[src/rtl/cpsr_unit_if.sv]
// EX-side flag-write bus and flag outputs of cpsr_unit.
// slave: the flag register; master: the pipeline driving it.
`ifndef FLAGS_W
`define FLAGS_W 4
`endif

interface cpsr_unit_if;
  logic                ex_valid;
  logic                ex_stall;
  logic                ex_flush;
  logic                ex_condpass;
  logic                ex_setflags;
  logic [`FLAGS_W-1:0] ex_flagmask;
  logic [`FLAGS_W-1:0] ex_aluflags;
  logic                ex_msr_we;
  logic [`FLAGS_W-1:0] ex_msr_data;
  logic                ex_usesflags;
  logic [`FLAGS_W-1:0] flagsout;
  logic [`FLAGS_W-1:0] cpsr_q;
  logic                flag_hazard;

  modport master (
    output ex_valid, ex_stall, ex_flush, ex_condpass, ex_setflags,
           ex_flagmask, ex_aluflags, ex_msr_we, ex_msr_data, ex_usesflags,
    input  flagsout, cpsr_q, flag_hazard
  );

  modport slave (
    input  ex_valid, ex_stall, ex_flush, ex_condpass, ex_setflags,
           ex_flagmask, ex_aluflags, ex_msr_we, ex_msr_data, ex_usesflags,
    output flagsout, cpsr_q, flag_hazard
  );
endinterface

[src/rtl/cpsr_unit.sv]
// Architectural NZCV register with a one-entry pending write slot.
// CPSR_FWD_EN: forward the pending write to flagsout instead of requesting a stall.
`ifndef FLAGS_W
`define FLAGS_W 4
`endif

module cpsr_unit #(
  parameter logic [`FLAGS_W-1:0] RESET_FLAGS = 4'b0000
) (
  input logic         clk,
  input logic         reset,
  cpsr_unit_if.slave  bus
);

  logic                cap;
  logic [`FLAGS_W-1:0] cap_mask;
  logic [`FLAGS_W-1:0] cap_data;
  logic                pend_valid;
  logic [`FLAGS_W-1:0] pend_mask;
  logic [`FLAGS_W-1:0] pend_flags;
  logic [`FLAGS_W-1:0] cpsr;
  logic [`FLAGS_W-1:0] merged;

  always_comb begin
    cap = bus.ex_valid & ~bus.ex_stall & ~bus.ex_flush & bus.ex_condpass &
          (bus.ex_setflags | bus.ex_msr_we);
    // MSR writes every flag and takes priority over the ALU S-bit path
    if (bus.ex_msr_we) begin
      cap_mask = '1;
      cap_data = bus.ex_msr_data;
    end else begin
      cap_mask = bus.ex_flagmask;
      cap_data = bus.ex_aluflags;
    end
    merged = (cpsr & ~pend_mask) | (pend_flags & pend_mask);
  end

  always_ff @(posedge clk) begin
    if (reset) begin
      cpsr       <= RESET_FLAGS;
      pend_valid <= 1'b0;
      pend_mask  <= '0;
      pend_flags <= '0;
    end else begin
      if (pend_valid)
        cpsr <= merged;
      pend_valid <= cap;
      if (cap) begin
        pend_mask  <= cap_mask;
        pend_flags <= cap_data;
      end
    end
  end

  assign bus.cpsr_q = cpsr;

`ifdef CPSR_FWD_EN
  assign bus.flagsout    = pend_valid ? merged : cpsr;
  assign bus.flag_hazard = 1'b0;
`else
  assign bus.flagsout    = cpsr;
  assign bus.flag_hazard = pend_valid & bus.ex_usesflags;
`endif

endmodule

[src/flat_wrapper.sv]
// flat-port wrapper written by rule: the top's interface ports become plain ports
module cpsr_unit_flat 
#(
  parameter logic [`FLAGS_W-1:0] RESET_FLAGS = 4'b0000
)
  (clk, reset, bus_ex_valid, bus_ex_stall, bus_ex_flush, bus_ex_condpass, bus_ex_setflags, bus_ex_flagmask, bus_ex_aluflags, bus_ex_msr_we, bus_ex_msr_data, bus_ex_usesflags, bus_flagsout, bus_cpsr_q, bus_flag_hazard);
  cpsr_unit_if bus_i ();
  input logic clk;
  input logic reset;
  input wire logic [$bits(bus_i.ex_valid)-1:0] bus_ex_valid;
  input wire logic [$bits(bus_i.ex_stall)-1:0] bus_ex_stall;
  input wire logic [$bits(bus_i.ex_flush)-1:0] bus_ex_flush;
  input wire logic [$bits(bus_i.ex_condpass)-1:0] bus_ex_condpass;
  input wire logic [$bits(bus_i.ex_setflags)-1:0] bus_ex_setflags;
  input wire logic [$bits(bus_i.ex_flagmask)-1:0] bus_ex_flagmask;
  input wire logic [$bits(bus_i.ex_aluflags)-1:0] bus_ex_aluflags;
  input wire logic [$bits(bus_i.ex_msr_we)-1:0] bus_ex_msr_we;
  input wire logic [$bits(bus_i.ex_msr_data)-1:0] bus_ex_msr_data;
  input wire logic [$bits(bus_i.ex_usesflags)-1:0] bus_ex_usesflags;
  output wire logic [$bits(bus_i.flagsout)-1:0] bus_flagsout;
  output wire logic [$bits(bus_i.cpsr_q)-1:0] bus_cpsr_q;
  output wire logic [$bits(bus_i.flag_hazard)-1:0] bus_flag_hazard;
  assign bus_i.ex_valid = bus_ex_valid;
  assign bus_i.ex_stall = bus_ex_stall;
  assign bus_i.ex_flush = bus_ex_flush;
  assign bus_i.ex_condpass = bus_ex_condpass;
  assign bus_i.ex_setflags = bus_ex_setflags;
  assign bus_i.ex_flagmask = bus_ex_flagmask;
  assign bus_i.ex_aluflags = bus_ex_aluflags;
  assign bus_i.ex_msr_we = bus_ex_msr_we;
  assign bus_i.ex_msr_data = bus_ex_msr_data;
  assign bus_i.ex_usesflags = bus_ex_usesflags;
  assign bus_flagsout = bus_i.flagsout;
  assign bus_cpsr_q = bus_i.cpsr_q;
  assign bus_flag_hazard = bus_i.flag_hazard;
  cpsr_unit #(.RESET_FLAGS(RESET_FLAGS)) u_core (.clk(clk), .reset(reset), .bus(bus_i));
endmodule
[config.mk]
export PLATFORM = ihp-sg13g2
export DESIGN_NAME = cpsr_unit_flat
export DESIGN_NICKNAME = d
export VERILOG_FILES = /design/src/rtl/cpsr_unit_if.sv /design/src/rtl/cpsr_unit.sv /design/src/flat_wrapper.sv
export SDC_FILE = /design/constraint.sdc
export NUM_CORES = 1
export LEC_CHECK = 0
export ABC_CLOCK_PERIOD_IN_PS = 920
export BUFFER_PORTS_ARGS = -buffer_cell sg13g2_buf_2
export CORE_AREA = 18 18 81 84
export CTS_CLUSTER_DIAMETER = 50
export DETAILED_ROUTE_END_ITERATION = 10
export DIE_AREA = 0 0 99 102
export PLACE_DENSITY_LB_ADDON = 0.3
export SLEW_MARGIN = 20
export SYNTH_ARGS = -nofsm -noshare
export SYNTH_HDL_FRONTEND = slang
export SYNTH_SLANG_ARGS = --single-unit
export TNS_END_PERCENT = 1
[constraint.sdc]
create_clock -name clk -period 0.92 [get_ports clk]
set_clock_uncertainty 0.2 [all_clocks]
set_input_delay 0.138 -clock clk [delete_from_list [all_inputs] [get_ports clk]]
set_output_delay 0.138 -clock clk [all_outputs]
set_load 0.05 [all_outputs]
[ihp-sg13g2_excerpts/config.mk]
# Excerpt of ihp-sg13g2/config.mk
# The design's config.mk overrides what is set with ?=.
export DONT_USE_CELLS += \
sg13g2_lgcp_1 \
sg13g2_sighold \
sg13g2_slgcp_1 \
sg13g2_dfrbp_2
export MIN_ROUTING_LAYER    ?= Metal2
export MAX_ROUTING_LAYER    ?= Metal5
[ihp-sg13g2_excerpts/tech.lef]
# Excerpt of ihp-sg13g2/lef/sg13g2_tech.lef
LAYER Metal1
  TYPE ROUTING ;
  DIRECTION HORIZONTAL ;
  PITCH 0.42 ;
  WIDTH 0.16 ;
END Metal1
LAYER Metal2
  TYPE ROUTING ;
  DIRECTION VERTICAL ;
  PITCH 0.48 ;
  WIDTH 0.20 ;
END Metal2
LAYER Metal3
  TYPE ROUTING ;
  DIRECTION HORIZONTAL ;
  PITCH 0.42 ;
  WIDTH 0.20 ;
END Metal3
LAYER Metal4
  TYPE ROUTING ;
  DIRECTION VERTICAL ;
  PITCH 0.48 ;
  WIDTH 0.20 ;
END Metal4
LAYER Metal5
  TYPE ROUTING ;
  DIRECTION HORIZONTAL ;
  PITCH 0.42 ;
  WIDTH 0.20 ;
END Metal5
# Excerpt of ihp-sg13g2/lef/sg13g2_stdcell.lef
SITE CoreSite
  CLASS CORE ;
  SIZE 0.48 BY 3.78 ;
END CoreSite
[ihp-sg13g2_excerpts/setRC.tcl]
# Excerpt of ihp-sg13g2/setRC.tcl
# Resistance in kohm and capacitance in pF, per um of wire. Final timing uses extracted values instead.
set_layer_rc -layer Metal2 -resistance 2.53519E-03 -capacitance 1.69121E-04
set_layer_rc -layer Metal3 -resistance 1.54329E-03 -capacitance 1.82832E-04
set_layer_rc -layer Metal4 -resistance 6.31424E-04 -capacitance 1.66454E-04
set_layer_rc -layer Metal5 -resistance 6.84051E-04 -capacitance 8.57431E-05
set_wire_rc -signal -resistance 2.07259E-03 -capacitance 1.73072E-04
set_wire_rc -clock -resistance 2.48603E-03 -capacitance 1.44812E-04
[ihp-sg13g2_excerpts/cells.lib]
/* Excerpt of the cell library that the flow read, with its values unchanged. It holds, for a
   selection of cell families, the type with the most instances after synthesis (run 1). Some cells
   of the worst setup path after layout (run 1) are included. Some of that path's arcs have their
   delay table, in full. Further tables are examples, with their first few index points only. Other
   cells, attributes and tables are omitted. */
/* ihp-sg13g2/lib/sg13g2_stdcell_typ_1p20V_25C.lib */
library (sg13g2_stdcell_typ_1p20V_25C) {
  delay_model : table_lookup;
  capacitive_load_unit (1,pf);
  leakage_power_unit : "1pW";
  time_unit : "1ns";
  voltage_unit : "1V";
  nom_temperature : 25;
  nom_voltage : 1.2;
  operating_conditions (sg13g2_stdcell_typ_1p20V_25C) {
    process : 1;
    temperature : 25;
    voltage : 1.2;
  }
  lu_table_template (TIMING_DELAY_7x7ds1) {
    variable_1 : input_net_transition;
    variable_2 : total_output_net_capacitance;
  }
  power_lut_template (passive_POWER_7x1ds1) {
    variable_1 : input_transition_time;
  }
  cell (sg13g2_buf_8) {
    area : 23.5872;
    pin (X) {
      direction : "output";
      function : "A";
      timing () {
        related_pin : "A";
        timing_sense : positive_unate;
        timing_type : combinational;
        cell_rise (TIMING_DELAY_7x7ds1) {
          index_1 ("0.0186, 0.0966, 0.174, 0.3294, 0.6408, 1.263, 2.5074");
          index_2 ("0.001, 0.1872, 0.312, 0.5184, 0.864, 1.44, 2.4");
          values ( \
            "0.0558704, 0.128711, 0.172578, 0.244419, 0.365035, 0.565099, 0.898737", \
            "0.0936785, 0.167695, 0.211413, 0.283443, 0.403843, 0.604508, 0.938082", \
            "0.118276, 0.194256, 0.23788, 0.309986, 0.430223, 0.630608, 0.964049", \
            "0.153844, 0.234287, 0.277558, 0.348997, 0.468887, 0.668695, 1.00243", \
            "0.202884, 0.292883, 0.335451, 0.406911, 0.526009, 0.725633, 1.05896", \
            "0.269509, 0.377137, 0.419155, 0.489546, 0.608051, 0.806617, 1.13888", \
            "0.359444, 0.487487, 0.536873, 0.606497, 0.725066, 0.923544, 1.25452" \
          );
        }
      }
    }
    pin (A) {
      direction : "input";
      capacitance : 0.00856578;
    }
  }
  cell (sg13g2_dfrbpq_1) {
    area : 48.9888;
    cell_leakage_power : 510.516;
    pin (Q) {
      direction : "output";
      function : "IQ";
    }
    pin (CLK) {
      direction : "input";
      capacitance : 0.00276968;
      internal_power () {
        rise_power (passive_POWER_7x1ds1) {
          index_1 ("0.0186, 0.0966");
          values ( \
            "0.0110468, 0.0106605" \
          );
        }
      }
    }
    pin (D) {
      direction : "input";
      capacitance : 0.00141962;
    }
    pin (RESET_B) {
      direction : "input";
      capacitance : 0.00508666;
    }
    ff (IQ,IQN) {
      clear : "RESET_B'";
      clocked_on : "CLK";
      next_state : "D";
    }
  }
  cell (sg13g2_dfrbpq_2) {
    area : 50.8032;
    pin (Q) {
      direction : "output";
      function : "IQ";
      timing () {
        related_pin : "CLK";
        timing_sense : non_unate;
        timing_type : rising_edge;
        cell_rise (TIMING_DELAY_7x7ds1) {
          index_1 ("0.0186, 0.0966, 0.174, 0.3294, 0.6408, 1.263, 2.5074");
          index_2 ("0.001, 0.0468, 0.078, 0.1296, 0.216, 0.36, 0.6");
          values ( \
            "0.167479, 0.239245, 0.282804, 0.354412, 0.474129, 0.673521, 1.006", \
            "0.205028, 0.276785, 0.320311, 0.392013, 0.511729, 0.711206, 1.04357", \
            "0.230715, 0.302456, 0.345941, 0.417511, 0.537241, 0.736556, 1.0695", \
            "0.269105, 0.340814, 0.384362, 0.455974, 0.575667, 0.774967, 1.10725", \
            "0.3243, 0.396061, 0.439583, 0.511148, 0.630938, 0.830225, 1.16242", \
            "0.400433, 0.47233, 0.515871, 0.587529, 0.707205, 0.906748, 1.23883", \
            "0.502744, 0.575123, 0.618683, 0.690349, 0.810033, 1.00941, 1.34157" \
          );
        }
      }
    }
    pin (CLK) {
      direction : "input";
      capacitance : 0.00277906;
    }
    pin (D) {
      direction : "input";
      capacitance : 0.00142328;
    }
    pin (RESET_B) {
      direction : "input";
      capacitance : 0.00513072;
    }
    ff (IQ,IQN) {
      clear : "RESET_B'";
      clocked_on : "CLK";
      next_state : "D";
    }
  }
  cell (sg13g2_nand2_1) {
    area : 7.2576;
    cell_leakage_power : 81.2456;
    pin (Y) {
      direction : "output";
      function : "!(A*B)";
    }
    pin (A) {
      direction : "input";
      capacitance : 0.00288593;
    }
    pin (B) {
      direction : "input";
      capacitance : 0.00297812;
    }
  }
  cell (sg13g2_nor2_1) {
    area : 7.2576;
    cell_leakage_power : 82.9235;
    pin (Y) {
      direction : "output";
      function : "!(A+B)";
    }
    pin (A) {
      direction : "input";
      capacitance : 0.00304068;
    }
    pin (B) {
      direction : "input";
      capacitance : 0.00291906;
    }
  }
}
# --- The excerpt's cells in the synthesized netlist (run 1) ---
synth_cell_usage:
  columns: ["cell", "n", "area_um2"]
  rows:
  - ["dfrbpq_1", 13, 636.9]
  - ["nand2_1", 12, 87.1]
  - ["nor2_1", 9, 65.3]
  - ["types not in the excerpt (14)", 46, 484.4]
  - ["total", 80, 1273.7]

# --- Worst setup path after layout (run 1), arc by arc ---
# With extracted wires. A load is pins plus wire; the timer also models wire resistance, so a delay can differ from the table's value at that load.
layout_path_start:
  path_kind: "register to output"
  launch_clock_arrival_ns: 0.1699
layout_arcs:
  columns: ["cell", "arc", "edges", "wire_delay_in_ns", "in_slew_ns", "fanout", "output_load_pF", "cell_delay_ns"]
  rows:
  - ["dfrbpq_2", "CLK -> Q", "rise -> rise", 0.0000, 0.0727, 2, 0.0088, 0.2056]
  - ["and2_1", "A -> X", "rise -> rise", 0.0001, 0.0326, 1, 0.0091, 0.0971]
  - ["buf_8", "A -> X", "rise -> rise", 0.0000, 0.0488, 1, 0.0519, 0.0902]
layout_capture:
  arrival_time_ns: 0.5637
  t_required_ns: 0.5820
  path_slack_ns: 0.0183

==> results of run 1 <==
==> power groups by stage <==
stage          combinational, W  clock [W]  sequential, W
5_1_grt                0.000101   0.000213       0.000766
6_report              0.0000912   0.000179       0.000769
2_1_floorplan         0.0000440          0       0.000785
4_1_cts               0.0000912   0.000190       0.000768
3_3_place_gp          0.0000854          0       0.000785
3_5_place_dp          0.0000869          0       0.000785
==> metrics by stage <==
stage	utilization	TNS, ns
finish	0.427	0
floorplan	-	0
CTS	0.429	-0.000722
global placement	0.410	-0.573
detailed placement	0.410	-0.733
global route	0.427	-0.0590
==> state kept, by name (all words and copies together), names as in the netlist <==
signal,cells
u_core.pend_mask,4
u_core.pend_flags,4
u_core.bus.cpsr_q,4
u_core.pend_valid,1
==> routing by layer <==
| layer | track usage | part of all wire |
|---|---|---|
| Metal2 | 0.0907 | 0.55 |
| Metal3 | 0.0513 | 0.44 |
| Metal4 | 0 | 0.0083 |
| Metal5 | 0 | 0 |
==> Yosys cell counts (all sizes together) <==
master  count
a21oi       8
and2        1
buf         8
dfrbpq     13
inv         1
mux2        8
nand2      12
nand2b      4
nand3       4
nand4       1
nor2        9
nor2b       9
or2         1
tiehi       1
==> worst paths after layout <==
| path | slack, ns | to | cells after the start | startpoint |
|---|---|---|---|---|
| max | 0.02 | bus_flag_hazard | 2 | u_core.pend_valid$_SDFF_PP0_ |
| min | 0.04 | u_core.pend_valid$_SDFF_PP0_ | 3 | reset |
| max reg2reg | 0.12 | u_core.bus.cpsr_q[3]$_SDFFE_PP0P_ | 3 | u_core.pend_valid$_SDFF_PP0_ |
| min reg2reg | 0.11 | u_core.bus.cpsr_q[0]$_SDFFE_PP0P_ | 2 | u_core.pend_flags[0]$_SDFFE_PP0P_ |
==> cell families (layout without fill, tap and decap cells) <==
| kind of cell | count (synthesis) | count (layout) | share of synthesized area |
|---|---|---|---|
| AND/OR/NAND/NOR | 41 | 41 | 0.266 |
| other | 1 | 13 | 0.00570 |
| flip-flops | 13 | 13 | 0.500 |
| AO/OA/AOI/OAI | 8 | 8 | 0.0570 |
| multiplexers | 8 | 8 | 0.114 |
| buffers and inverters | 9 | 43 | 0.0570 |
==> critical path: stages, from the launching register on <==
cell and delay [ns]:
dfrbpq_2 0.21, and2_1 0.10, buf_8 0.09
==> area by class of cell <==
cell class | count | area share
Clock inverter | 1 | 0.00318
Multi-Input combinational cell | 57 | 0.326
Sequential cell | 13 | 0.373
Inverter | 1 | 0.00318
Tie cell | 13 | 0.0551
Clock buffer | 3 | 0.0159
Timing Repair Buffer | 38 | 0.224
==> repair_timing <==
action / in CTS / in global routing
pin swaps: 0 / 0
hold buffers: 1 / 0
hold endpoints to repair: 1 / 0
gates resized for setup: 3 / 0
endpoints found under the setup margin: 1 / 5
setup buffers: 1 / 0
gates cloned: 0 / 0
==> flow_summary.ini, run 1 <==
[finish]
final_cell_mix = buf_2 (35), tiehi (13), nand2_1 (12), dfrbpq_1 (12), nor2_1 (9)
antenna_cells = 0
multiInputGateArea_um2 = 557
final.fill_count = 255
drive_gt1_frac = 0.317
finalNetCount = 148
area_growth_pct = 34.3
post-route-cell-area_um2 = 1710
instances_no_fill = 126
layout_commonest_cell = buf_2
regArea_um2 = 639

[routing]
ant_nets = 0
wl_metal2_um = 1250
route.final.wire_length_um = 2280
drcViolationCount = 0
wl_metal3_um = 1010
drt_iter0_drc = 34
via_count = 600
wire_per_inst_um = 18.1
wl_metal4_um = 19
vias_per_cell = 4.76
first_pass_iters = 2

[pwr]
clockPowerShare = 0.173
p_leak_nw = 152
p_sw_frac = 0.146
peakVddDrop_v = 0.00313
internal-power_w = 0.000888
powerDensity_nw_per_um2 = 608
combPwrFrac = 0.088
p_seq_frac = 0.740
finalPower_w = 0.00104
power.switching_w = 0.000151

[synthesis]
yosysWarnings = 1
syn_area_per_cell_um2 = 15.9
synth_top_area_share = 0.500
synthCells = 80
ys_seq_area_frac = 0.500
synth-seq-cells = 13
synth.area.top_cells = dfrbpq_1 (50%), mux2_1 (11%), nand2_1 (6.8%)
syn-cell-area_um2 = 1270
ys_types = 17
synth_top_area_cell = dfrbpq_1

[clock_network]
numCtsBuffers = 3
htree_levels = 1
cts_tree = built
root_buffer = buf_2
clockBufferDepth = 2
clk-insertion-delay-late_ns = 0.17
cts_sinks = 13
clk_pin_slew_worst_paths_ns = 0.07

[outcome]
outcome = finished, final reports clean

[place]
dp_hpwl_um = 1900
placed_area_um2 = 1640
gp_congestion = 0.532
pre_cts_ws_ns = -0.103
io_buffers = 29
dp_cells = 121

[global_route]
grt_pass1_wl_um = 3790
grt_max_degree = 9
overflow = 0
grt_usage = 0.0345
first_global_vias = 639
antenna_found_initial = 0

[floorplanning]
die-area_um2 = 10100
taps = 0
dieHeight_um = 102
coreArea_um2 = 4010
start_util = 0.318
die_w_um = 99
rows = 17
ioPinCount = 30

[worst_setup_path]
cp-end-kind = primary output
arrival_ns = 0.56
start_kind = flop
worst_ep_required_time_ns = 0.58
criticalPathCategory = reg -> out
critPathMaxFanout = 2

[sta]
timing.final.crit_share = 0.980
fin_hold_ws_ns = 0.0394
min_period_ns = 0.902
clock.fmax_mhz = 1110
drv_fanout = 0
max-slew-margin-rel = 0.954
setup_ws_ns = 0.0183
worst_slew_pin_slew_ns = 0.116
slew_violations = 0
rsz0062_at_grt = true
final-setup-viol-count = 0
hold_violations = 0

[hold_path]
hold_class = in -> reg

[flow_run]
drv_cap = 0
No activity file was read; power rests on OpenSTA's default activity.
==> inputs of run 2 (changes only) <==
- ABC_CLOCK_PERIOD_IN_PS: 920 -> 900
- clock period: 0.92 -> 0.9 ns (I/O delays scaled with it)
==> run 2 against run 1 <==
- sequential share of layout area decreased by 0.55 points
- critical path depth is the same
- die area stayed put
- final cell count increased by 0.79%
- register-to-register slack worse by 0.05 ns
- utilization increased by 0.63 points
- sequential cell count is the same
- routed wire length decreased by 5.4%
- non-clock buffer count up 1
- critical path type unchanged
- largest power group unchanged
==> flow_summary.ini, run 2 (synthesis results as in run 1) <==
[clock_network]
clk-insertion-delay-late_ns = 0.17
cts_sinks = 13
htree_levels = 1
root_buffer = buf_2
numCtsBuffers = 3
clockBufferDepth = 2
cts_hold_buf = 0
cts_tree = built
clk_pin_slew_worst_paths_ns = 0.07

[worst_setup_path]
criticalPathCategory = reg -> out
arrival_ns = 0.56
cp_cell_sequence = and2_1 -> buf_8
cp_slowest_cell = dfrbpq_2
rrSetupSlack_ns = 0.07
r2r_end = u_core.bus.cpsr_q[3]$_SDFFE_PP0P_
worst_ep_required_time_ns = 0.56
start_kind = flop
critPathMaxFanout = 2
slowest_delay_ns = 0.20
r2r_cells = 5
rr_startpoint = u_core.pend_valid$_SDFF_PP0_
cp-end-kind = primary output

[finish]
multiInputGateArea_um2 = 557
layout_commonest_cell = buf_2
final_cell_mix = buf_2 (30), tiehi (13), nand2_1 (12), dfrbpq_1 (12), nor2_1 (9)
final.fill_count = 264
antenna_cells = 0
area_growth_pct = 36.3
drive_gt1_frac = 0.315
regArea_um2 = 639
finalNetCount = 149
instances_no_fill = 127

[pwr]
finalPower_w = 0.00106
peakVddDrop_v = 0.00195
p_leak_nw = 148
powerDensity_nw_per_um2 = 609

[sta]
final-setup-viol-count = 0
hold_violations = 0
min_period_ns = 0.894
rsz0062_at_grt = true
max-slew-margin-rel = 0.954
worst_slew_pin_slew_ns = 0.115
slew_violations = 0
drv_fanout = 0
setup_ws_ns = 0.00589
clock.fmax_mhz = 1120
timing.final.crit_share = 0.993

[global_route]
overflow = 0
grt_pass1_wl_um = 3610
grt_max_degree = 9
first_global_vias = 642
grt_usage = 0.0319
antenna_found_initial = 0

[routing]
ant_nets = 0
drt_iter0_drc = 10
wire_per_inst_um = 17.0
first_pass_iters = 2
drcViolationCount = 0
via_count = 573
vias_per_cell = 4.51
route.final.wire_length_um = 2160

[floorplanning]
die-area_um2 = 10100
rows = 17
taps = 0
coreArea_um2 = 4010
ioPinCount = 30
dieHeight_um = 102
die_w_um = 99
start_util = 0.318

[place]
pre_cts_ws_ns = -0.108
io_buffers = 29
dp_hpwl_um = 1880
dp_cells = 122
gp_congestion = 0.534

[hold_path]
worstHoldPathCells = 3
hold_end = u_core.pend_valid$_SDFF_PP0_
hold_class = in -> reg
worstHoldStart = reset

[flow_run]
drv_cap = 0

[outcome]
outcome = finished, final reports clean
run 2: changes by cell type in the layout (fill, tap and decap cells not counted), sizes merged:
cell         previous run  this run
buf                    40        42
dlygate4sd3             1         0
run 2: routing by layer:
layer | global-route usage | up-vias | routed length (um)
Metal1 | - | 347 | -
Metal2 | 0.0818 | 226 | 1250
Metal3 | 0.0491 | 0 | 911
Metal4 | 0 | 0 | 0
Metal5 | 0 | - | 0
run 2: worst max-delay path by stage:
stage	slack [ns]	depth (start not counted)	startpoint	to
3_3_place_gp	-0.09	6	bus_ex_msr_we	u_core.pend_flags[0]$_SDFFE_PP0P_
6_report	0.006	2	u_core.pend_valid$_SDFF_PP0_	bus_flag_hazard
4_1_cts	-0.008	2	u_core.pend_valid$_SDFF_PP0_	bus_flag_hazard
3_5_place_dp	-0.11	5	bus_ex_valid	u_core.pend_mask[3]$_SDFFE_PP0P_
5_1_grt	-0.05	2	u_core.pend_valid$_SDFF_PP0_	bus_flag_hazard
2_1_floorplan	0.007	1	u_core.bus.cpsr_q[0]$_SDFFE_PP0P_	bus_flagsout[0]
run 2: repair_timing:
action / 4_1_cts / 5_1_grt
pin swaps: 0 / 5
gates cloned: 0 / 0
endpoints found under the setup margin: 1 / 9
resized for setup: 3 / 6
setup buffers: 1 / 0
run 2: cell type report:
| type | count | share of cell area |
|---|---|---|
| tie | 13 | 0.0543 |
| multi-input combinational | 57 | 0.321 |
| clock inverter | 1 | 0.00313 |
| timing repair buffer | 39 | 0.235 |
| inverter | 1 | 0.00313 |
| clock buffer | 3 | 0.0157 |
| sequential | 13 | 0.368 |
run 2: power breakdown:
part / internal [W] / switching (W)
registers: 0.000784 / 0.00000260
logic: 0.0000529 / 0.0000376
clock network: 0.0000702 / 0.000110
run 2: critical path: cells and delay by family (launching register included):
family / cells / cell delay [ns]
simple gates: 1 / 0.10
flops: 1 / 0.20
buf+inv: 1 / 0.09
run 2: stage by stage:
step | hold slack, ns | instance area [um^2] | utilization | TNS (ns)
final | 0.0227 | 1740 | 0.433 | 0
after global routing | 0.0271 | 1740 | 0.433 | -0.136
after CTS | 0.0234 | 1710 | 0.427 | -0.00775
after detailed placement | 0.0879 | 1650 | 0.413 | -0.832
after global placement | 0.0808 | 1650 | 0.413 | -0.714
after floorplan | 0.0754 | 1360 | - | 0
==> inputs of run 3 (changes only) <==
- ABC_AREA: default -> 1
==> run 3 against run 2 <==
- the flow now finishes with violations (hold timing)
- worst hold slack worse by 0.098 ns
- total power up 3.0%
- clock-buffer cell count did not move
- combinational power is 24% higher
- final cell count up 14%
- setup slack improved by 0.013 ns
- register-to-register slack lost 0.03 ns
- highest routed layer is now Metal4
- largest cell class unchanged
- sequential share of layout area decreased by 1.8 points
- cell area up 6.2%
- routed wire length rose by 21%
==> flow_summary.ini, run 3 <==
[synthesis]
yosysWarnings = 1
synth-main-ff-cell = dfrbpq_1
synthCells = 96
syn-cell-area_um2 = 1300
synth.top_cells.by_count = nand2_1 (21), dfrbpq_1 (13), inv_1 (10), nor2_1 (9)
synth-seq-cells = 13
synth_top_area_share = 0.488
ys_seq_area_frac = 0.488
synth_top_area_cell = dfrbpq_1
synth.area.top_cells = dfrbpq_1 (49%), nand2_1 (12%), a21oi_1 (5.6%)
ys_types = 16
yosysMostFrequentCell = nand2_1
syn_area_per_cell_um2 = 13.6

[worst_setup_path]
r2r_cells = 3
start_kind = flop
r2r_end = u_core.bus.cpsr_q[2]$_SDFFE_PP0P_
rr_startpoint = u_core.pend_valid$_SDFF_PP0_
criticalPathCategory = reg -> out
rrSetupSlack_ns = 0.04
cp-end-kind = primary output
arrival_ns = 0.55
critPathMaxFanout = 2
worst_ep_required_time_ns = 0.56

[routing]
wire_per_inst_um = 18.0
first_pass_iters = 4
vias_per_cell = 4.52
drt_iter0_drc = 12
drcViolationCount = 0
via_count = 655
ant_nets = 0
route.final.wire_length_um = 2620

[clock_network]
clk_pin_slew_worst_paths_ns = 0.08
cts_hold_buf = 1
cts_sinks = 13
numCtsBuffers = 3
htree_levels = 1
cts_tree = built
clk-insertion-delay-late_ns = 0.17
clockBufferDepth = 2
root_buffer = buf_2

[global_route]
grt_pass1_wl_um = 4180
first_global_vias = 708
antenna_found_initial = 0
grt_max_degree = 9
overflow = 0
grt_usage = 0.0381

[sta]
clock.fmax_mhz = 1130
worst_slew_pin_slew_ns = 0.115
rsz0062_at_grt = true
drv_fanout = 0
slew_violations = 0
timing.final.crit_share = 0.979
max-slew-margin-rel = 0.954
fin_hold_ws_ns = -0.0752
final-setup-viol-count = 0
min_period_ns = 0.881
setup_ws_ns = 0.0188
hold_violations = 5

[floorplanning]
dieHeight_um = 102
taps = 0
coreArea_um2 = 4010
start_util = 0.325
ioPinCount = 30
rows = 17
die-area_um2 = 10100
die_w_um = 99

[finish]
final_cell_mix = buf_2 (26), nand2_1 (20), tiehi (13)
layout_commonest_cell = buf_2
drive_gt1_frac = 0.366
antenna_cells = 0
finalNetCount = 167
area_growth_pct = 41.3

[place]
gp_congestion = 0.543
dp_hpwl_um = 2170
io_buffers = 29
pre_cts_ws_ns = -0.0606

[hold_path]
hold_end = u_core.pend_valid$_SDFF_PP0_
worstHoldPathCells = 2
hold_class = in -> reg
worstHoldStart = reset

[pwr]
internal-power_w = 0.000919
p_leak_nw = 144
p_seq_frac = 0.727
powerDensity_nw_per_um2 = 591
finalPower_w = 0.00109
combPwrFrac = 0.102
clockPowerShare = 0.171
peakVddDrop_v = 0.00275
p_sw_frac = 0.156
power.switching_w = 0.000169

[flow_run]
drv_cap = 0

[outcome]
outcome = finished, violations left
violations = hold timing
==> run 3: cell types whose count changed after synthesis, sizes merged, moves of 2 or more <==
cell | before | now
nand2 | 12 | 23
buf | 8 | 5
nor3 | 0 | 9
inv | 1 | 13
mux2 | 8 | 0
nand3 | 4 | 0
nor2 | 9 | 11
==> run 3: per-stage QoR <==
stage | cells | util | instance area, um^2 | TNS, ns
6_report | 145 | 0.460 | 1840 | 0
3_3_place_gp | 139 | 0.430 | 1730 | -0.166
4_1_cts | 145 | 0.449 | 1800 | 0
5_1_grt | 145 | 0.460 | 1840 | -0.0966
3_5_place_dp | 139 | 0.430 | 1730 | -0.321
2_1_floorplan | 108 | - | 1390 | 0
==> run 3: logic make-up after synthesis <==
group	Yosys count	share of synthesized area
compound gates	8	0.0556
buf+inv	18	0.0876
flops	13	0.488
other cells	1	0.00556
simple gates	56	0.363
==> run 3: critical path, cell delays in order, from the launching register on <==
cell and delay [ns]:
dfrbpq_2 0.21, nand2_2 0.05, inv_2 0.03, buf_8 0.08
==> run 3: timing repair <==
item                                    CTS  global route
endpoints found under the setup margin    1            13
gates cloned                              0             0
setup buffers                             1             0
resized for setup                         4            11
hold endpoints to repair                  6             5
==> run 3: power groups by stage <==
stage / Sequential, W / Combinational [W] / Clock (W)
after floorplan: 0.000807 / 0.0000516 / 0
after global placement: 0.000807 / 0.000105 / 0
after detailed placement: 0.000808 / 0.000107 / 0
after CTS: 0.000790 / 0.000111 / 0.000196
after global routing: 0.000788 / 0.000125 / 0.000224
final: 0.000791 / 0.000112 / 0.000186
==> run 3: routing by layer <==
layer   GRT usage  wire [um]  vias up
Metal1          -          -      387
Metal2     0.0884       1310      264
Metal3     0.0658       1290        4
Metal4          0         20        0
Metal5          0          0        -
==> run 3: cell type report <==
cell class,count,area [um^2]
Fill cell,256,2170
Clock inverter,1,5.44
Multi-Input combinational cell,64,550
Clock buffer,3,27.2
Tie cell,13,94.3
Inverter,13,79.8
Timing Repair Buffer,38,443
Sequential cell,13,644
==> run 3: worst max-delay path by stage <==
stage / cells past startpoint / from / to
5_1_grt: 3 / u_core.pend_valid$_SDFF_PP0_ / bus_flag_hazard
3_5_place_dp: 8 / bus_ex_flush / u_core.pend_flags[1]$_SDFFE_PP0P_
2_1_floorplan: 1 / u_core.bus.cpsr_q[0]$_SDFFE_PP0P_ / bus_flagsout[0]
4_1_cts: 3 / u_core.pend_valid$_SDFF_PP0_ / bus_flag_hazard
3_3_place_gp: 8 / bus_ex_flush / u_core.pend_mask[1]$_SDFFE_PP0P_
6_report: 3 / u_core.pend_valid$_SDFF_PP0_ / bus_flag_hazard
